The PDK used here is IHP SG13G2 with a modified .lib file: the timing, capacitance and power values were changed, while the .lef, .gds and wire RC files are unchanged. All results below are for the modified .lib, and differ from what the original PDK gives.

### src/rtl/addsub_accum_pipe_pkg.sv
// addsub_accum_pipe_pkg: op codes and decode helpers shared by RTL and testbench
package addsub_accum_pipe_pkg;
    localparam logic [1:0] OP_ADD     = 2'b00;
    localparam logic [1:0] OP_SUB     = 2'b01;
    localparam logic [1:0] OP_ACC_ADD = 2'b10;
    localparam logic [1:0] OP_ACC_SUB = 2'b11;
    function automatic logic is_acc(input logic [1:0] op);
        return op[1];
    endfunction
    function automatic logic is_sub(input logic [1:0] op);
        return op[0];
    endfunction
endpackage

### src/rtl/addsub_accum_pipe_adder.sv
// addsub_accum_pipe_adder: full-adder cell and the ripple_adder_n chain built from it
module full_adder (
    input  logic x,
    input  logic y,
    input  logic ci,
    output logic s,
    output logic co
);
    assign s  = x ^ y ^ ci;
    assign co = (x & y) | (ci & (x ^ y));
endmodule

module ripple_adder_n #(
    parameter int WIDTH = 8
) (
    input  logic [WIDTH-1:0] x,
    input  logic [WIDTH-1:0] y,
    input  logic             cin,
    output logic [WIDTH-1:0] sum,
    output logic             c_msb,
    output logic             cout
);
    logic [WIDTH:0] c;
    assign c[0] = cin;
    genvar i;
    generate
        for (i = 0; i < WIDTH; i++) begin : g_fa
            full_adder u_fa (.x(x[i]), .y(y[i]), .ci(c[i]), .s(sum[i]), .co(c[i+1]));
        end
    endgenerate
    assign c_msb = c[WIDTH-1];
    assign cout  = c[WIDTH];
endmodule

### src/rtl/addsub_accum_pipe.sv
// addsub_accum_pipe: two-stage add/sub/accumulate pipeline with valid/ready handshake
module addsub_accum_pipe
    import addsub_accum_pipe_pkg::*;
#(
    parameter int WIDTH    = 8,
    parameter bit SATURATE = 1'b0
) (
    input  logic             clk,
    input  logic             rst,
    input  logic             in_valid,
    output logic             in_ready,
    input  logic [1:0]       op,
    input  logic [WIDTH-1:0] a,
    input  logic [WIDTH-1:0] b,
    input  logic             clr_sticky,
    output logic             out_valid,
    input  logic             out_ready,
    output logic [WIDTH-1:0] s,
    output logic             carry,
    output logic             overflow,
    output logic             sticky_ovf
);
    logic             s1_valid;
    logic [1:0]       s1_op;
    logic [WIDTH-1:0] s1_a;
    logic [WIDTH-1:0] s1_b;
    logic [WIDTH-1:0] acc;
    logic [WIDTH-1:0] x;
    logic [WIDTH-1:0] y;
    logic [WIDTH-1:0] sum;
    logic [WIDTH-1:0] s_next;
    logic             c_msb;
    logic             cout;
    logic             ovf;
    logic             s2_load;
    logic             s2_take;
    assign s2_load  = !out_valid || out_ready;
    assign s2_take  = s2_load && s1_valid;
    assign in_ready = !s1_valid || s2_load;
    // acc always holds the previous op's result, so back-to-back accumulates see it directly
    assign x = is_acc(s1_op) ? acc : s1_a;
    assign y = is_acc(s1_op) ? s1_a : s1_b;
    ripple_adder_n #(.WIDTH(WIDTH)) u_add (
        .x(x),
        .y(is_sub(s1_op) ? ~y : y),
        .cin(is_sub(s1_op)),
        .sum(sum),
        .c_msb(c_msb),
        .cout(cout)
    );
    assign ovf    = c_msb ^ cout;
    assign s_next = (SATURATE && ovf) ? {x[WIDTH-1], {(WIDTH-1){~x[WIDTH-1]}}} : sum;
    always_ff @(posedge clk) begin
        if (rst) begin
            s1_valid   <= 1'b0;
            s1_op      <= '0;
            s1_a       <= '0;
            s1_b       <= '0;
            out_valid  <= 1'b0;
            s          <= '0;
            carry      <= 1'b0;
            overflow   <= 1'b0;
            acc        <= '0;
            sticky_ovf <= 1'b0;
        end else begin
            if (in_ready) begin
                s1_valid <= in_valid;
                s1_op    <= op;
                s1_a     <= a;
                s1_b     <= b;
            end
            if (s2_load) out_valid <= s1_valid;
            if (s2_take) begin
                s        <= s_next;
                carry    <= cout;
                overflow <= ovf;
                acc      <= s_next;
            end
            if (s2_take && ovf) sticky_ovf <= 1'b1;
            else if (clr_sticky) sticky_ovf <= 1'b0;
        end
    end
endmodule

### config.mk
export PLATFORM = ihp-sg13g2
export DESIGN_NAME = addsub_accum_pipe
export DESIGN_NICKNAME = d
export VERILOG_FILES = /design/src/rtl/addsub_accum_pipe_pkg.sv /design/src/rtl/addsub_accum_pipe_adder.sv /design/src/rtl/addsub_accum_pipe.sv
export SDC_FILE = /design/constraint.sdc
export NUM_CORES = 1
export LEC_CHECK = 0
export CORE_MARGIN = 24
export CORE_UTILIZATION = 59
export DETAILED_ROUTE_END_ITERATION = 12
export DONT_BUFFER_PORTS = 1
export LIB_FILES = /design/modified/sg13g2_stdcell_typ_1p20V_25C.lib
export PLACE_DENSITY = 0.77
export RECOVER_POWER = 50
export SLEW_MARGIN = 0
export SYNTH_ARGS = -nofsm -noshare
export SYNTH_HDL_FRONTEND = slang
export SYNTH_SLANG_ARGS = --single-unit
### constraint.sdc
create_clock -name clk -period 9.4 [get_ports clk]
set_clock_uncertainty 0.1 [all_clocks]
set_input_delay 0.47 -clock clk [delete_from_list [all_inputs] [get_ports clk]]
set_output_delay 0.47 -clock clk [all_outputs]
set_load 0.005 [all_outputs]
### ihp-sg13g2_excerpts/config.mk
# Excerpt of ihp-sg13g2/config.mk
# The design's config.mk overrides what is set with ?=.
export DONT_USE_CELLS += \
sg13g2_lgcp_1 \
sg13g2_sighold \
sg13g2_slgcp_1 \
sg13g2_dfrbp_2
export CORE_MARGIN ?= 17.5
export PLACE_DENSITY ?= 0.65
export MIN_ROUTING_LAYER    ?= Metal2
export MAX_ROUTING_LAYER    ?= Metal5
### ihp-sg13g2_excerpts/tech.lef
# Excerpt of ihp-sg13g2/lef/sg13g2_tech.lef
LAYER Metal1
  TYPE ROUTING ;
  DIRECTION HORIZONTAL ;
  PITCH 0.42 ;
  WIDTH 0.16 ;
END Metal1
LAYER Metal2
  TYPE ROUTING ;
  DIRECTION VERTICAL ;
  PITCH 0.48 ;
  WIDTH 0.20 ;
END Metal2
LAYER Metal3
  TYPE ROUTING ;
  DIRECTION HORIZONTAL ;
  PITCH 0.42 ;
  WIDTH 0.20 ;
END Metal3
LAYER Metal4
  TYPE ROUTING ;
  DIRECTION VERTICAL ;
  PITCH 0.48 ;
  WIDTH 0.20 ;
END Metal4
LAYER Metal5
  TYPE ROUTING ;
  DIRECTION HORIZONTAL ;
  PITCH 0.42 ;
  WIDTH 0.20 ;
END Metal5
# Excerpt of ihp-sg13g2/lef/sg13g2_stdcell.lef
SITE CoreSite
  CLASS CORE ;
  SIZE 0.48 BY 3.78 ;
END CoreSite
### ihp-sg13g2_excerpts/setRC.tcl
# Excerpt of ihp-sg13g2/setRC.tcl
# kohm/um and pF/um, for estimates until the routed wires are extracted.
set_layer_rc -layer Metal2 -resistance 2.53519E-03 -capacitance 1.69121E-04
set_layer_rc -layer Metal3 -resistance 1.54329E-03 -capacitance 1.82832E-04
set_layer_rc -layer Metal4 -resistance 6.31424E-04 -capacitance 1.66454E-04
set_layer_rc -layer Metal5 -resistance 6.84051E-04 -capacitance 8.57431E-05
set_wire_rc -signal -resistance 2.07259E-03 -capacitance 1.73072E-04
set_wire_rc -clock -resistance 2.48603E-03 -capacitance 1.44812E-04
### ihp-sg13g2_excerpts/modified/cells.lib
/* modified .lib: these are not the original PDK's values */
/* Excerpt of the modified library that the flow read. It holds, for a selection of cell families,
   the type with the most total area after synthesis of the first run. It also covers part of the
   worst setup path after layout of the first run. Delay tables are given for some arcs of that
   path, cut to the rows and columns near its slews and loads. Where several tables fit an arc's
   edges, the slowest sets its delay; tables that set no delay on this path are left out. The other
   tables are samples, cut to their first index points. Everything else is left out. */
/* /design/modified/sg13g2_stdcell_typ_1p20V_25C.lib (modified) */
library (sg13g2_stdcell_typ_1p20V_25C) {
  delay_model : table_lookup;
  capacitive_load_unit (1,pf);
  leakage_power_unit : "1pW";
  time_unit : "1ns";
  voltage_unit : "1V";
  nom_voltage : 1.2;
  power_lut_template (POWER_7x7ds1) {
    variable_1 : input_transition_time;
    variable_2 : total_output_net_capacitance;
  }
  lu_table_template (TIMING_DELAY_7x7ds1) {
    variable_1 : input_net_transition;
    variable_2 : total_output_net_capacitance;
  }
  power_lut_template (passive_POWER_7x1ds1) {
    variable_1 : input_transition_time;
  }
  cell (sg13g2_a21oi_1) {
    area : 9.072;
    cell_leakage_power : 305.654;
    pin (Y) {
      direction : "output";
      function : "!((A1*A2)+B1)";
      max_capacitance : 0.3;
      internal_power () {
        related_pin : "B1";
        rise_power (POWER_7x7ds1) {
          index_1 ("0.0186, 0.0966, 0.174");
          index_2 ("0.001, 0.0234, 0.039");
          values ( \
            "0.00207249, 0.002486, 0.00244785", \
            "0.00201756, 0.00225601, 0.0023004", \
            "0.00215988, 0.00218527, 0.00224026" \
          );
        }
      }
    }
    pin (A1) {
      direction : "input";
      capacitance : 0.00310434;
    }
    pin (A2) {
      direction : "input";
      capacitance : 0.00314097;
    }
    pin (B1) {
      direction : "input";
      capacitance : 0.00296464;
    }
  }
  cell (sg13g2_a22oi_1) {
    area : 10.8486;
    pin (Y) {
      direction : "output";
      function : "!((A1*A2)+(B1*B2))";
      max_capacitance : 0.3;
      timing () {
        related_pin : "A2";
        timing_sense : negative_unate;
        timing_type : combinational;
        when : "(A1 * B1)";
        cell_rise (TIMING_DELAY_7x7ds1) {
          index_1 ("0.174, 0.3294");
          index_2 ("0.001, 0.0234");
          values ( \
            "0.205058, 0.473013", \
            "0.252155, 0.566052" \
          );
        }
      }
    }
    pin (A1) {
      direction : "input";
      capacitance : 0.00319672;
    }
    pin (A2) {
      direction : "input";
      capacitance : 0.00318856;
    }
    pin (B1) {
      direction : "input";
      capacitance : 0.00312901;
    }
    pin (B2) {
      direction : "input";
      capacitance : 0.00310585;
    }
  }
  cell (sg13g2_and2_1) {
    area : 9.072;
    cell_leakage_power : 361.914;
    pin (X) {
      direction : "output";
      function : "(A*B)";
      max_capacitance : 0.3;
      timing () {
        related_pin : "A";
        timing_sense : positive_unate;
        timing_type : combinational;
        cell_rise (TIMING_DELAY_7x7ds1) {
          index_1 ("0.0186, 0.0966, 0.174");
          index_2 ("0.001, 0.0234");
          values ( \
            "0.0841978, 0.171554", \
            "0.125079, 0.213671", \
            "0.151906, 0.241548" \
          );
        }
      }
    }
    pin (A) {
      direction : "input";
      capacitance : 0.0022883;
    }
    pin (B) {
      direction : "input";
      capacitance : 0.00228251;
    }
  }
  cell (sg13g2_buf_1) {
    area : 7.2576;
    cell_leakage_power : 193.055;
    pin (X) {
      direction : "output";
      function : "A";
      max_capacitance : 0.3;
      timing () {
        related_pin : "A";
        timing_sense : positive_unate;
        timing_type : combinational;
        cell_rise (TIMING_DELAY_7x7ds1) {
          index_1 ("0.0966, 0.174");
          index_2 ("0.001, 0.0234, 0.039, 0.0648");
          values ( \
            "0.083804, 0.15072, 0.194804, 0.267337", \
            "0.104826, 0.172487, 0.216486, 0.289142" \
          );
        }
      }
    }
    pin (A) {
      direction : "input";
      capacitance : 0.00192388;
    }
  }
  cell (sg13g2_dfrbpq_1) {
    area : 48.9888;
    cell_leakage_power : 816.826;
    pin (Q) {
      direction : "output";
      function : "IQ";
      max_capacitance : 0.3;
      timing () {
        related_pin : "CLK";
        timing_sense : non_unate;
        timing_type : rising_edge;
        cell_rise (TIMING_DELAY_7x7ds1) {
          index_1 ("0.0186, 0.0966");
          index_2 ("0.0234, 0.039, 0.0648");
          values ( \
            "0.276945, 0.33109, 0.420928", \
            "0.324627, 0.378918, 0.468307" \
          );
        }
      }
    }
    pin (CLK) {
      direction : "input";
      capacitance : 0.00254811;
      internal_power () {
        rise_power (passive_POWER_7x1ds1) {
          index_1 ("0.0186, 0.0966");
          values ( \
            "0.0166807, 0.0160974" \
          );
        }
      }
    }
    pin (D) {
      direction : "input";
      capacitance : 0.00130605;
    }
    pin (RESET_B) {
      direction : "input";
      capacitance : 0.00467973;
    }
    ff (IQ,IQN) {
      clear : "RESET_B'";
      clocked_on : "CLK";
      next_state : "D";
    }
  }
  cell (sg13g2_inv_1) {
    area : 5.4432;
    cell_leakage_power : 91.3546;
    pin (Y) {
      direction : "output";
      function : "!(A)";
      max_capacitance : 0.3;
      timing () {
        related_pin : "A";
        timing_sense : negative_unate;
        timing_type : combinational;
        cell_rise (TIMING_DELAY_7x7ds1) {
          index_1 ("0.0186, 0.0966");
          index_2 ("0.001, 0.0234, 0.039");
          values ( \
            "0.0273511, 0.112913, 0.170422", \
            "0.0529784, 0.169414, 0.229215" \
          );
        }
      }
    }
    pin (A) {
      direction : "input";
      capacitance : 0.00249468;
    }
  }
  cell (sg13g2_mux2_1) {
    area : 18.144;
    cell_leakage_power : 517.312;
    pin (X) {
      direction : "output";
      function : "(!S*A0)+(S*A1)";
      max_capacitance : 0.3;
      timing () {
        related_pin : "A0";
        timing_sense : positive_unate;
        timing_type : combinational;
        cell_rise (TIMING_DELAY_7x7ds1) {
          index_1 ("0.0186, 0.0966, 0.174");
          index_2 ("0.001, 0.0234");
          values ( \
            "0.143861, 0.272455", \
            "0.208528, 0.337729", \
            "0.252534, 0.383361" \
          );
        }
      }
    }
    pin (A0) {
      direction : "input";
      capacitance : 0.00250249;
    }
    pin (A1) {
      direction : "input";
      capacitance : 0.00259615;
    }
    pin (S) {
      direction : "input";
      capacitance : 0.00454528;
    }
  }
  cell (sg13g2_nand2_1) {
    area : 7.2576;
    cell_leakage_power : 151.117;
    pin (Y) {
      direction : "output";
      function : "!(A*B)";
      max_capacitance : 0.3;
      timing () {
        related_pin : "B";
        timing_sense : negative_unate;
        timing_type : combinational;
        cell_fall (TIMING_DELAY_7x7ds1) {
          index_1 ("0.3294, 0.6408");
          index_2 ("0.001, 0.0234, 0.039");
          values ( \
            "0.142193, 0.381282, 0.498489", \
            "0.179756, 0.504034, 0.648411" \
          );
        }
      }
      internal_power () {
        related_pin : "B";
        rise_power (POWER_7x7ds1) {
          index_1 ("0.0186, 0.0966");
          index_2 ("0.001, 0.0234");
          values ( \
            "0.00326086, 0.00350749", \
            "0.00300584, 0.00327993" \
          );
        }
      }
    }
    pin (A) {
      direction : "input";
      capacitance : 0.00245304;
    }
    pin (B) {
      direction : "input";
      capacitance : 0.0025314;
    }
  }
  cell (sg13g2_nand3b_1) {
    area : 12.7008;
    pin (Y) {
      direction : "output";
      function : "!(!A_N*B*C)";
      max_capacitance : 0.3;
      timing () {
        related_pin : "A_N";
        timing_sense : positive_unate;
        timing_type : combinational;
        cell_fall (TIMING_DELAY_7x7ds1) {
          index_1 ("0.0186, 0.0966");
          index_2 ("0.001, 0.0234");
          values ( \
            "0.117268, 0.329648", \
            "0.165872, 0.378281" \
          );
        }
      }
    }
    pin (A_N) {
      direction : "input";
      capacitance : 0.00188918;
    }
    pin (B) {
      direction : "input";
      capacitance : 0.00252713;
    }
    pin (C) {
      direction : "input";
      capacitance : 0.00254136;
    }
  }
  cell (sg13g2_nor2_1) {
    area : 7.2576;
    cell_leakage_power : 131.848;
    pin (Y) {
      direction : "output";
      function : "!(A+B)";
      max_capacitance : 0.3;
      timing () {
        related_pin : "A";
        timing_sense : negative_unate;
        timing_type : combinational;
        cell_rise (TIMING_DELAY_7x7ds1) {
          index_1 ("0.0186, 0.0966");
          index_2 ("0.001, 0.0234");
          values ( \
            "0.0658582, 0.27148", \
            "0.103009, 0.320343" \
          );
        }
      }
    }
    pin (A) {
      direction : "input";
      capacitance : 0.00261498;
    }
    pin (B) {
      direction : "input";
      capacitance : 0.00251039;
    }
  }
  cell (sg13g2_o21ai_1) {
    area : 9.072;
    cell_leakage_power : 227.952;
    pin (Y) {
      direction : "output";
      function : "!((A1+A2)*B1)";
      max_capacitance : 0.3;
      timing () {
        related_pin : "A2";
        timing_sense : negative_unate;
        timing_type : combinational;
        cell_rise (TIMING_DELAY_7x7ds1) {
          index_1 ("0.0186, 0.0966, 0.174");
          index_2 ("0.001, 0.0234");
          values ( \
            "0.10995, 0.406764", \
            "0.165247, 0.473745", \
            "0.204059, 0.539175" \
          );
        }
      }
    }
    pin (A1) {
      direction : "input";
      capacitance : 0.00286582;
    }
    pin (A2) {
      direction : "input";
      capacitance : 0.00283951;
    }
    pin (B1) {
      direction : "input";
      capacitance : 0.00272819;
    }
  }
  cell (sg13g2_or2_1) {
    area : 9.072;
    cell_leakage_power : 166.598;
    pin (X) {
      direction : "output";
      function : "(A+B)";
      max_capacitance : 0.3;
      timing () {
        related_pin : "A";
        timing_sense : positive_unate;
        timing_type : combinational;
        cell_rise (TIMING_DELAY_7x7ds1) {
          index_1 ("0.0186, 0.0966");
          index_2 ("0.001, 0.0234");
          values ( \
            "0.0704584, 0.152926", \
            "0.116913, 0.200035" \
          );
        }
      }
    }
    pin (A) {
      direction : "input";
      capacitance : 0.00241938;
    }
    pin (B) {
      direction : "input";
      capacitance : 0.00225118;
    }
  }
  cell (sg13g2_tiehi) {
    area : 7.2576;
    cell_leakage_power : 108.584;
    pin (L_HI) {
      direction : "output";
      function : "1";
    }
  }
  cell (sg13g2_xor2_1) {
    area : 14.5152;
    cell_leakage_power : 255.047;
    pin (X) {
      direction : "output";
      function : "(A^B)";
      max_capacitance : 0.3;
      timing () {
        related_pin : "B";
        timing_sense : positive_unate;
        timing_type : combinational;
        when : "!A";
        cell_rise (TIMING_DELAY_7x7ds1) {
          index_1 ("0.0966, 0.174, 0.3294");
          index_2 ("0.001, 0.0234, 0.039");
          values ( \
            "0.143338, 0.319729, 0.44072", \
            "0.172082, 0.348575, 0.469552", \
            "0.21452, 0.391447, 0.512712" \
          );
        }
      }
    }
    pin (A) {
      direction : "input";
      capacitance : 0.00482603;
    }
    pin (B) {
      direction : "input";
      capacitance : 0.00431391;
    }
  }
}
Results with the modified .lib:
* Word-level counts from Yosys, hierarchy flattened
Cells that the tools add are included. W data, S select, Z words.
Storage, ports and cells: register bits after elaboration 31, input bits 23, output and inout port bits 13, logic and storage cells 63
Cells by class: multiplexer cells 5, bitwise gates (word level) 42, reduce and logical (&&, ||, !) cells 7
Operators by type and width (number):
- $mux W8 | 3
- $xor A1 B1 Y1 | 17
- $and A1 B1 Y1 | 16
- $not A8 Y8 | 1
- $or A1 B1 Y1 | 8
- $logic_and A1 B1 Y1 | 2
- $logic_not A1 Y1 | 2
- $logic_or A1 B1 Y1 | 2
- $mux W1 | 2
- $reduce_bool A2 Y1 | 1

* Longest topological paths before layout
Gate-level depths: netlist of the first run.
depth in word-level cells 23, gate-level depth with buffers 11, depth with buffers taken out 9

* Hierarchy
From an unflattened synthesis of the first run, not the netlist that was laid out.
Unflattened totals: cell total of the unflattened synthesis 185, area total of the unflattened synthesis 3320.4 sq um
Modules (own cells, without submodules):
- addsub_accum_pipe | times used 1, cells each 145, area an instance 2899.4 sq um, sequential area each 1518.7 sq um
- full_adder | times used 8, cells each 5, area an instance 52.6 sq um, sequential area each 0.0 sq um

* Least setup slack after synthesis of the first run
OpenSTA, ideal clock, no wires.
path type register to register, start point register s1_op[1], end point register carry, library setup time 179 ps, arrival 2775 ps, data required time 9121 ps, setup slack 6346 ps, cell stages (with the launch flop) 11, path buffers 1, clock period less this slack 3054 ps, path through dfrbpq_1 -> buf_16 -> mux2_1 -> xnor2_1 -> nand3b_1 -> a221oi_1 -> a21o_1 -> a21o_1 -> nand3_1 -> a21o_1 -> a21oi_2
Between the ends: longest elaborated chain between the ends 20, elaborated cells on any way between the ends 36, classes of those cells mux: 3; bitwise: 33
Ends and longest elaborated chain:
- from (decl) | line addsub_accum_pipe.sv:24 | logic [1:0] s1_op;
- from (signal assigned) | line addsub_accum_pipe.sv:68 | s1_op <= op;
- $mux W8 | line addsub_accum_pipe.sv:42 | assign y = is_acc(s1_op) ? s1_a : s1_b;
- $not A8 Y8 | line addsub_accum_pipe.sv:45 | .y(is_sub(s1_op) ? ~y : y),
- $mux W8 | line addsub_accum_pipe.sv:45
- $xor A1 B1 Y1 | line addsub_accum_pipe_adder.sv:10 | assign co = (x & y) | (ci & (x ^ y));
- $and A1 B1 Y1 | line addsub_accum_pipe_adder.sv:10
- $or A1 B1 Y1 | line addsub_accum_pipe_adder.sv:10
- $and A1 B1 Y1 | line addsub_accum_pipe_adder.sv:10
- $or A1 B1 Y1 | line addsub_accum_pipe_adder.sv:10
- [4 not listed]
- $and A1 B1 Y1 | line addsub_accum_pipe_adder.sv:10
- $or A1 B1 Y1 | line addsub_accum_pipe_adder.sv:10
- $and A1 B1 Y1 | line addsub_accum_pipe_adder.sv:10
- $or A1 B1 Y1 | line addsub_accum_pipe_adder.sv:10
- $and A1 B1 Y1 | line addsub_accum_pipe_adder.sv:10
- $or A1 B1 Y1 | line addsub_accum_pipe_adder.sv:10
- $and A1 B1 Y1 | line addsub_accum_pipe_adder.sv:10
- $or A1 B1 Y1 * | line addsub_accum_pipe_adder.sv:10
- to (signal assigned) | line addsub_accum_pipe.sv:75 | carry <= cout;
- to (decl) | line addsub_accum_pipe.sv:19 | output logic carry,
Mark *: on every way between the ends. The rest lies on a longest branch, timed or not. A chain may end at the register's enable or synchronous reset.

* Final worst setup path of the first run
start point register s1_op[0], end point register overflow
Between the ends: longest elaborated chain between the ends 19, elaborated cells on any way between the ends 34, classes of those cells mux: 1; bitwise: 33
Ends and longest elaborated chain:
- $mux W8 | line addsub_accum_pipe.sv:45
- $xor A1 B1 Y1 | line addsub_accum_pipe_adder.sv:10
- $and A1 B1 Y1 | line addsub_accum_pipe_adder.sv:10
- $or A1 B1 Y1 | line addsub_accum_pipe_adder.sv:10
- $and A1 B1 Y1 | line addsub_accum_pipe_adder.sv:10
- $or A1 B1 Y1 | line addsub_accum_pipe_adder.sv:10
- $and A1 B1 Y1 | line addsub_accum_pipe_adder.sv:10
- $or A1 B1 Y1 | line addsub_accum_pipe_adder.sv:10
- [3 not listed]
- $or A1 B1 Y1 | line addsub_accum_pipe_adder.sv:10
- $and A1 B1 Y1 | line addsub_accum_pipe_adder.sv:10
- $or A1 B1 Y1 | line addsub_accum_pipe_adder.sv:10
- $and A1 B1 Y1 | line addsub_accum_pipe_adder.sv:10
- $or A1 B1 Y1 | line addsub_accum_pipe_adder.sv:10
- $and A1 B1 Y1 | line addsub_accum_pipe_adder.sv:10
- $or A1 B1 Y1 | line addsub_accum_pipe_adder.sv:10
- $xor A1 B1 Y1 * | line addsub_accum_pipe.sv:51 | assign ovf = c_msb ^ cout;
- to (signal assigned) | line addsub_accum_pipe.sv:76 | overflow <= ovf;
- to (decl) | line addsub_accum_pipe.sv:20 | output logic overflow,
Marked as above.

* Cells and area after synthesis of the first run, for the excerpt's cell types
Instances and area:
- dfrbpq_1 | number 31, total area 1518.7 sq um
- a21oi_1 | number 39, total area 353.8 sq um
- nand2_1 | number 48, total area 348.4 sq um
- xor2_1 | number 13, total area 188.7 sq um
- o21ai_1 | number 17, total area 154.2 sq um
- mux2_1 | number 6, total area 108.9 sq um
- nor2_1 | number 14, total area 101.6 sq um
- buf_1 | number 13, total area 94.3 sq um
- and2_1 | number 9, total area 81.6 sq um
- a22oi_1 | number 7, total area 75.9 sq um
- inv_1 | number 8, total area 43.5 sq um
- nand3b_1 | number 3, total area 38.1 sq um
- or2_1 | number 2, total area 18.1 sq um
- tiehi | number 1, total area 7.3 sq um
- other types (14) | number 68, total area 778.4 sq um
- all cells | number 279, total area 3911.6 sq um

* Cell delays on the worst setup path of the routed design of the first run
With extracted wires. A load is pins plus wire; the timer also models wire resistance, so a delay can differ from the table's value at that load.
Start of the path: path type register to register, launch clock arrival 0.2160 ns
Arcs:
- dfrbpq_1 | pins CLK->Q, edges rise->rise, wire delay to the input 0.0000 ns, input slew 0.0360 ns, output load 0.0322 pF, cell delay 0.3180 ns, output arrival 0.5339 ns
- buf_1 | pins A->X, edges rise->rise, wire delay to the input 0.0002 ns, input slew 0.1698 ns, output load 0.0378 pF, cell delay 0.2116 ns, output arrival 0.7456 ns
- xor2_1 | pins B->X, edges rise->rise, wire delay to the input 0.0004 ns, input slew 0.1612 ns, output load 0.0095 pF, cell delay 0.2342 ns, output arrival 0.9802 ns
- xnor2_1 | pins A->Y, edges rise->fall, wire delay to the input 0.0001 ns, input slew 0.1424 ns, output load 0.0059 pF, cell delay 0.1518 ns, output arrival 1.1322 ns
- nand3b_1 | pins A_N->Y, edges fall->fall, wire delay to the input 0.0000 ns, input slew 0.0858 ns, output load 0.0098 pF, cell delay 0.2430 ns, output arrival 1.3751 ns
- a221oi_1 | pins B1->Y, edges fall->rise, wire delay to the input 0.0001 ns, input slew 0.1949 ns, output load 0.0279 pF, cell delay 0.7409 ns, output arrival 2.1161 ns
- o21ai_1 | pins A1->Y, edges rise->fall, wire delay to the input 0.0003 ns, input slew 0.7439 ns, output load 0.0051 pF, cell delay 0.3376 ns, output arrival 2.4540 ns
- a22oi_1 | pins A2->Y, edges fall->rise, wire delay to the input 0.0000 ns, input slew 0.2470 ns, output load 0.0175 pF, cell delay 0.4404 ns, output arrival 2.8944 ns
- nand2_1 | pins B->Y, edges rise->fall, wire delay to the input 0.0002 ns, input slew 0.3801 ns, output load 0.0066 pF, cell delay 0.2120 ns, output arrival 3.1066 ns
- o21ai_1 | pins A2->Y, edges fall->rise, wire delay to the input 0.0000 ns, input slew 0.1442 ns, output load 0.0066 pF, cell delay 0.2707 ns, output arrival 3.3774 ns
- nand3_1 | pins A->Y, edges rise->fall, wire delay to the input 0.0001 ns, input slew 0.2216 ns, output load 0.0030 pF, cell delay 0.1664 ns, output arrival 3.5438 ns
End of the path: arrival 3.5438 ns, data required time 9.3288 ns, setup slack 5.7850 ns

Results with the modified .lib:
==> impl_metrics.py, run 1 <==
metrics = {
    "clock_tree": {
        "cts.path.max_buffers": 2,
        "cts_setup_buffers": 0,
        "clk_pin_slew_worst_paths_ns": 0.04,
        "cts.htree.levels": 3,
        "numCtsBuffers": 9,
        "clkSinkCount": 31,
        "cts_hold_buffers": 0,
        "post_cts_resized": 0,
        "worstSkewPairLatency_ns": 0.22,
        "cts_tree": "done",
        "cts-root-buf": "buf_4",
    },
    "floorplanning": {
        "pin_count": 36,
        "die_area_mm2": 0.0168,
        "die_h_um": 129,
        "rows": 20,
        "core_area_mm2": 0.00613,
        "tap-cell-count": 0,
        "start_util_pct": 63.8,
        "die_w_um": 129,
    },
    "timing": {
        "tns_ns": 0,
        "fmax_mhz": 277,
        "whs_ns": 0.221,
        "period_share_pct": 38.5,
        "final-hold-violation-count": 0,
        "min_period_ns": 3.62,
        "drv_slew": 0,
        "rsz0062_at_grt": "false",
        "fanout_violations": 0,
        "worstMarginPinSlew_ns": 0.744,
        "finalSetupViolCount": 0,
        "max_slew_margin_pct": 70.3,
    },
    "setup_path": {
        "crit_type": "flip-flop to flip-flop",
        "crit_arrival_ns": 3.54,
        "critical_path.most_common_cell": "o21ai_1",
        "cp-start-kind": "flip-flop",
        "slowest_stage": "a221oi_1",
        "path_max_fanout": 8,
        "crit_family": "compound AO/OA/AOI/OAI gates",
        "required_ns": 9.33,
        "crit_path_cell_trace": "buf_1 -> xor2_1 -> xnor2_1 -> nand3b_1 -> a221oi_1 -> o21ai_1 -> a22oi_1 -> nand2_1 -> o21ai_1 -> nand3_1",
        "worst-path-buf-inv": 1,
        "slowest_delay_ns": 0.74,
        "end_kind": "flip-flop",
    },
    "layout": {
        "finalNonFillerCells": 318,
        "n_antenna_cell": 0,
        "finish.instance_area_mm2": 0.00422,
        "area_delta_synth_final_pct": 7.84,
        "final_nets": 342,
        "drive_gt1_share_pct": 3.14,
    },
    "detailed_routing": {
        "ant_nets": 0,
        "wl_per_cell_um": 22.5,
        "metal2_length_mm": 3.61,
        "route.metal3.wl_mm": 3.27,
        "firstDrtPassIters": 4,
        "wl_metal4_um": 271,
        "drt_first_iter_violations": 130,
        "vias_per_cell": 5.93,
        "vias": 1886,
        "post-route-drc-count": 0,
        "finalWirelength_mm": 7.15,
    },
    "synthesis": {
        "postSynthAreaPerCell_um2": 14.0,
        "syn_inst": 279,
        "yosys.cell_types.count": 28,
        "ys_ff_latch": 31,
        "synth-seq-area-share_pct": 38.8,
        "syn_area_mm2": 0.00391,
        "yosysWarnings": 1,
    },
    "job": {
        "maxCapViolations": 0,
    },
    "place": {
        "place_area_mm2": 0.00408,
        "placed_cells": 308,
        "portBuffers": 0,
        "place_hpwl_mm": 5.59,
        "routabilityCongestion": 0.467,
    },
    "pwr": {
        "power-per-cell-area_mw_per_mm2": 96.6,
        "p_leak_nw": 247,
        "ir_drop_mv": 1.85,
        "power_w": 0.000407,
    },
    "grt": {
        "grt_pass1_wl_mm": 11.5,
        "track_usage_pct": 6.22,
        "grt_pass1_vias": 1926,
        "antenna_found_initial": 0,
        "grt_max_degree": 29,
        "grt_overflow": 0,
    },
    "min_path": {
        "holdCritPathClass": "input pin to flip-flop",
    },
    "status": {
        "status": "finished clean",
    },
}
-- synth_stat cells (all sizes together) --
| cell | instances | area share (%) |
|---|---|---|
| tiehi | 1 | 0.19 |
| dfrbpq | 31 | 39 |
| inv | 8 | 1.1 |
| buf | 15 | 3.8 |
| a21o | 7 | 2.3 |
| mux2 | 6 | 2.8 |
| nand3 | 17 | 3.9 |
| and4 | 1 | 0.37 |
| xor2 | 13 | 4.8 |
| nor4 | 2 | 0.56 |
| nor2 | 14 | 2.6 |
| o21ai | 17 | 3.9 |
| a22oi | 7 | 1.9 |
| xnor2 | 12 | 4.5 |
| and2 | 9 | 2.1 |
| nor2b | 11 | 2.6 |
| and3 | 2 | 0.65 |
| nand2b | 7 | 1.6 |
| or2 | 2 | 0.46 |
| nand3b | 3 | 0.97 |
| nand2 | 48 | 8.9 |
| a21oi | 40 | 9.4 |
| nor3 | 3 | 0.70 |
| a221oi | 2 | 0.74 |
| nand4 | 1 | 0.28 |
-- cell type report --
cell class / instances / area (um^2)
tie cells: 31 / 225
repair buffers: 14 / 102
clock inverters: 1 / 5.44
inverters: 8 / 43.5
fillers: 332 / 1910
multi-input cells: 224 / 2190
clock buffers: 9 / 131
flip-flops and latches: 31 / 1520
-- flip-flops by register name, summed over array words and instances (netlist names) --
signal and flops:
acc 8, carry 1, out_valid 1, overflow 1, s1_a 8, s1_b 8
s1_op 2, s1_valid 1, sticky_ovf 1
-- layout by cell type (no fill, tap or decap) --
cell       n
nor3_1     3
xor2_1    13
buf_1     14
nor2_1    14
nand2_1   48
nor2b_1   11
nand3b_1   3
a221oi_1   2
and3_1     2
and4_1     1
xnor2_1   12
dfrbpq_1  31
tiehi     31
nand3_1   17
or2_1      2
buf_4      9
a21oi_1   39
and2_1     9
o21ai_1   17
inv_1      9
nand4_1    1
a21o_1     7
a22oi_1    7
a21oi_2    1
mux2_1     6
nor4_1     2
nand2b_1   7
-- final timing paths --
| kind | cells past startpoint | endpoint | slack [ns] | start |
|---|---|---|---|---|
| max reg2reg | 10 | overflow$_SDFFE_PP0P_ | 5.78 | s1_op[0]$_SDFFE_PP0P_ |
| min reg2reg | 2 | s1_a[6]$_SDFFE_PP0P_ | 0.32 | s1_a[6]$_SDFFE_PP0P_ |
| min | 1 | s1_op[1]$_SDFFE_PP0P_ | 0.22 | rst |
| max | 10 | overflow$_SDFFE_PP0P_ | 5.78 | s1_op[0]$_SDFFE_PP0P_ |
-- report_power, final --
group | internal, W | total [W] | switching [W]
combinational | 0.0000272 | 0.0000505 | 0.0000232
sequential | 0.000283 | 0.000289 | 0.00000568
clock | 0.0000391 | 0.0000683 | 0.0000290
total | 0.000349 | 0.000407 | 0.0000579
-- layer usage --
layer | track usage (%) | share of wire [%] | up-vias
Metal1 | - | - | 1017
Metal2 | 14.6 | 50 | 827
Metal3 | 10.5 | 46 | 42
Metal4 | 0.256 | 3.8 | 0
Metal5 | 0 | 0 | -
-- logic make-up after synthesis --
kind of cell,count (synthesis),share of synthesized area (%)
xor gates and xnor gates,25,9.28
other,1,0.186
AOI/OAI and AO/OA,73,18.3
and+or+nand+nor,120,25.7
DFF,31,38.8
muxes,6,2.78
buffers and inverters,23,4.92
-- worst register-to-register path: stages, from the launching register on --
cell and delay, ns:
dfrbpq_1 0.32, buf_1 0.21, xor2_1 0.23, xnor2_1 0.15, nand3b_1 0.24, a221oi_1 0.74
o21ai_1 0.34, a22oi_1 0.44, nand2_1 0.21, o21ai_1 0.27, nand3_1 0.17
-- stage by stage --
stage | utilization [%] | worst slack [ns]
global placement | 66.6 | 6.01
global route | 68.8 | 5.35
finish | 68.8 | 5.78
CTS | 68.8 | 5.79
detailed placement | 66.6 | 5.85
floorplan | - | 6.35
(Power assumes the default switching activity.)
==> run 2, diff against run 1 <==
--- a/config.mk
+++ b/config.mk
@@ -5,8 +5,9 @@
 export SDC_FILE = /design/constraint.sdc
 export NUM_CORES = 1
 export LEC_CHECK = 0
+export ABC_AREA = 1
 export CORE_MARGIN = 24
-export CORE_UTILIZATION = 59
+export CORE_UTILIZATION = 56
 export DETAILED_ROUTE_END_ITERATION = 12
 export DONT_BUFFER_PORTS = 1
 export LIB_FILES = /design/modified/sg13g2_stdcell_typ_1p20V_25C.lib
==> constraint.sdc (replaced) <==
create_clock -name clk -period 3.18 [get_ports clk]
set_clock_uncertainty 0.1 [all_clocks]
set_input_delay 0.159 -clock clk [delete_from_list [all_inputs] [get_ports clk]]
set_output_delay 0.159 -clock clk [all_outputs]
set_load 0.005 [all_outputs]
Results with the modified .lib:
==> impl_metrics.py, run 2 <==
metrics = {
    "synthesis": {
        "synth-compound-area-share_pct": 18.6,
        "yosys-top-cells-count": "o21ai_1, a21oi_1, dfrbpq_1, inv_1, nand2_1",
        "ys_ff_latch": 31,
        "synth_comb_area_leader": "simple AND/OR/NAND/NOR gates",
        "ys_top_cells_by_area": "dfrbpq_1, o21ai_1, a21oi_1",
        "synth-xor-area-share_pct": 7.91,
        "postSynthAreaPerCell_um2": 14.8,
        "ys.flop_type": "dfrbpq_1",
        "synthMuxAreaShare_pct": 0,
        "yosys.cell_types.count": 20,
        "yosys.area.top_type": "dfrbpq_1",
        "synth-simple-area-share_pct": 19.4,
        "syn_inst": 223,
        "syn_area_mm2": 0.00330,
        "synth_top_cell_area_share_pct": 46.0,
        "synthMostInstantiatedCell": "o21ai_1",
        "yosysWarnings": 1,
        "synth-seq-area-share_pct": 46.0,
    },
    "grt": {
        "grt_pass1_vias": 1460,
        "grt_pass1_wl_mm": 8.38,
        "grt_max_degree": 9,
        "antenna_found_initial": 0,
        "track_usage_pct": 4.94,
        "grt_overflow": 0,
    },
    "clock_tree": {
        "cts-root-buf": "buf_4",
        "numCtsBuffers": 9,
        "cts_tree": "done",
        "clkSinkCount": 31,
        "post_cts_resized": 0,
        "worstSkewPairLatency_ns": 0.21,
        "cts.htree.levels": 3,
        "cts.path.max_buffers": 2,
        "clk_pin_slew_worst_paths_ns": 0.04,
    },
    "setup_path": {
        "cp_num_cells": 22,
        "crit_arrival_ns": 2.73,
        "timing.rr.start": "s1_op[1]$_SDFFE_PP0P_",
        "slowest_delay_ns": 0.32,
        "critical_path.most_common_cell": "nand2_2",
        "r2r_slack_ns": 0.41,
        "crit_path_cell_trace": "buf_1 -> inv_1 -> nand2_2 -> nand3_1 -> nand2_2 -> nand2b_2 -> nand3_1 -> nand2_2 -> nand2_2 -> nand2_2 -> nand2_2 -> nand2_2 -> nand2_2 -> nand2_2 -> nand2_2 -> nand2_2 -> nand2_2 -> nand2_2 -> nand2_2 -> nor2b_2 -> nor2b_2 -> nor2b_2",
        "crit_type": "flip-flop to flip-flop",
        "ff2ff_path_depth": 22,
        "crit_family": "simple AND/OR/NAND/NOR gates",
        "cp-start-kind": "flip-flop",
        "end_kind": "flip-flop",
        "required_ns": 3.13,
        "path_max_fanout": 8,
        "cp-startpoint": "s1_op[1]$_SDFFE_PP0P_",
        "worst-path-buf-inv": 2,
        "slowest_stage": "dfrbpq_1",
        "r2r-end": "overflow$_SDFFE_PP0P_",
    },
    "floorplanning": {
        "pin_count": 36,
        "die_h_um": 125,
        "tap-cell-count": 0,
        "core_area_mm2": 0.00552,
        "die_w_um": 125,
        "rows": 19,
        "die_area_mm2": 0.0156,
        "start_util_pct": 59.9,
    },
    "pwr": {
        "power-per-cell-area_mw_per_mm2": 326,
        "p_leak_nw": 240,
        "ir_drop_mv": 6.10,
    },
    "detailed_routing": {
        "drt_first_iter_violations": 76,
        "wl_metal4_um": 124,
        "finalWirelength_mm": 5.12,
        "ant_nets": 0,
        "route.metal3.wl_mm": 2.49,
        "vias_per_cell": 5.21,
        "wl_per_cell_um": 19.0,
        "post-route-drc-count": 0,
        "vias": 1401,
        "firstDrtPassIters": 4,
        "metal2_length_mm": 2.51,
    },
    "layout": {
        "layout_common_cells": "o21ai_1, a21oi_1, dfrbpq_1, tiehi, inv_1",
        "area_delta_synth_final_pct": 10.9,
        "seq_area_mm2": 0.00152,
        "n_antenna_cell": 0,
        "final_nets": 293,
        "finalNonFillerCells": 269,
        "nFillCells": 291,
        "largestRegisters": "acc (8), s1_a (8), s1_b (8)",
        "drive_gt1_share_pct": 13.4,
        "multi_input_area_mm2": 0.00152,
        "layout_commonest_cell": "o21ai_1",
    },
    "timing": {
        "rsz0062_at_grt": "false",
        "worstMarginPinSlew_ns": 0.435,
        "max_slew_margin_pct": 82.6,
        "period_share_pct": 87.2,
        "tns_ns": 0,
        "min_period_ns": 2.77,
        "finalSetupViolCount": 0,
        "fanout_violations": 0,
        "fmax_mhz": 361,
        "drv_slew": 0,
        "final-hold-violation-count": 0,
    },
    "place": {
        "routabilityCongestion": 0.493,
        "portBuffers": 0,
        "placed_cells": 258,
        "place_hpwl_mm": 4.23,
    },
    "status": {
        "status": "finished clean",
    },
    "min_path": {
        "holdCritStartpoint": "in_valid",
        "hold_depth": 2,
        "worstHoldEndpoint": "s1_valid$_SDFFE_PP0P_",
        "holdCritPathClass": "input pin to flip-flop",
    },
    "job": {
        "maxCapViolations": 0,
    },
}
-- run 2: changes by cell type in the layout (fill, tap and decap cells not counted), moves of 7 or more --
cell,change
nand2_1,-26
o21ai_1,+18
nand2_2,+17
inv_1,+16
xor2_1,-12
nand3_1,-11
nor2b_1,-11
and2_1,-9
a21oi_1,-8
nor2_1,-8
a21o_1,-7
a22oi_1,-7
-- run 2: what timing repair did --
action / in CTS / in global routing
hold endpoints to repair: 1 / 0
setup buffers: 0 / 0
hold buffers: 1 / 0
-- run 2: worst reg2reg max path, stage by stage, from the launching register on --
cell and delay, ns:
dfrbpq_1 0.32, buf_1 0.12, inv_1 0.09, nand2_2 0.07, nand3_1 0.16, nand2_2 0.10, nand2b_2 0.11, nand3_1 0.12
nand2_2 0.12, nand2_2 0.07, nand2_2 0.11, nand2_2 0.07, nand2_2 0.10, nand2_2 0.06, nand2_2 0.10, nand2_2 0.07
nand2_2 0.10, nand2_2 0.08, nand2_2 0.11, nand2_2 0.06, nor2b_2 0.22, nor2b_2 0.08, nor2b_2 0.07
-- run 2: cell families after synthesis --
family | count (synthesis)
AOI/OAI and AO/OA | 67
xor gates and xnor gates | 18
buffers and inverters | 36
DFF | 31
other | 1
and+or+nand+nor | 70
-- run 2: final cells by class --
class | instances | area share, %
multi-input combinational | 155 | 41.3
inverter | 26 | 3.96
clock inverter | 1 | 0.149
timing repair buffer | 16 | 3.42
clock buffer | 9 | 3.56
sequential | 31 | 41.4
tie | 31 | 6.14
-- run 2: how the worst max path moves through the flow --
stage / end / slack [ns]
after floorplan: overflow$_SDFFE_PP0P_ / 0.72
after global placement: overflow$_SDFFE_PP0P_ / 0.54
after detailed placement: sticky_ovf$_SDFFE_PP0P_ / 0.45
after CTS: sticky_ovf$_SDFFE_PP0P_ / 0.43
after global routing: overflow$_SDFFE_PP0P_ / 0.1
final: overflow$_SDFFE_PP0P_ / 0.41
-- run 2: routing by layer --
layer,track usage [%],vias up,share of wire [%]
Metal3,8.43,14,49
Metal2,11.7,582,49
Metal5,0,-,0
Metal1,-,805,-
Metal4,0,0,2.4
-- run 2: stage by stage --
step	hold slack [ns]	power [W]	instance area, um^2	setup slack (ns)	util, %
finish	0.0581	0.00120	3670	0.407	66.4
detailed placement	0.143	0.00101	3530	0.445	63.9
global placement	0.142	0.00100	3530	0.544	63.9
global route	0.0394	0.00124	3670	0.0968	66.4
floorplan	0.138	0.000988	3520	0.721	-
CTS	0.0509	0.00120	3680	0.430	66.7
-- run 2: power breakdown --
| group | internal [W] | total [W] | switching, W |
|---|---|---|---|
| Sequential | 0.000840 | 0.000852 | 0.0000118 |
| Combinational | 0.0000829 | 0.000147 | 0.0000640 |
| Clock | 0.000116 | 0.000198 | 0.0000818 |
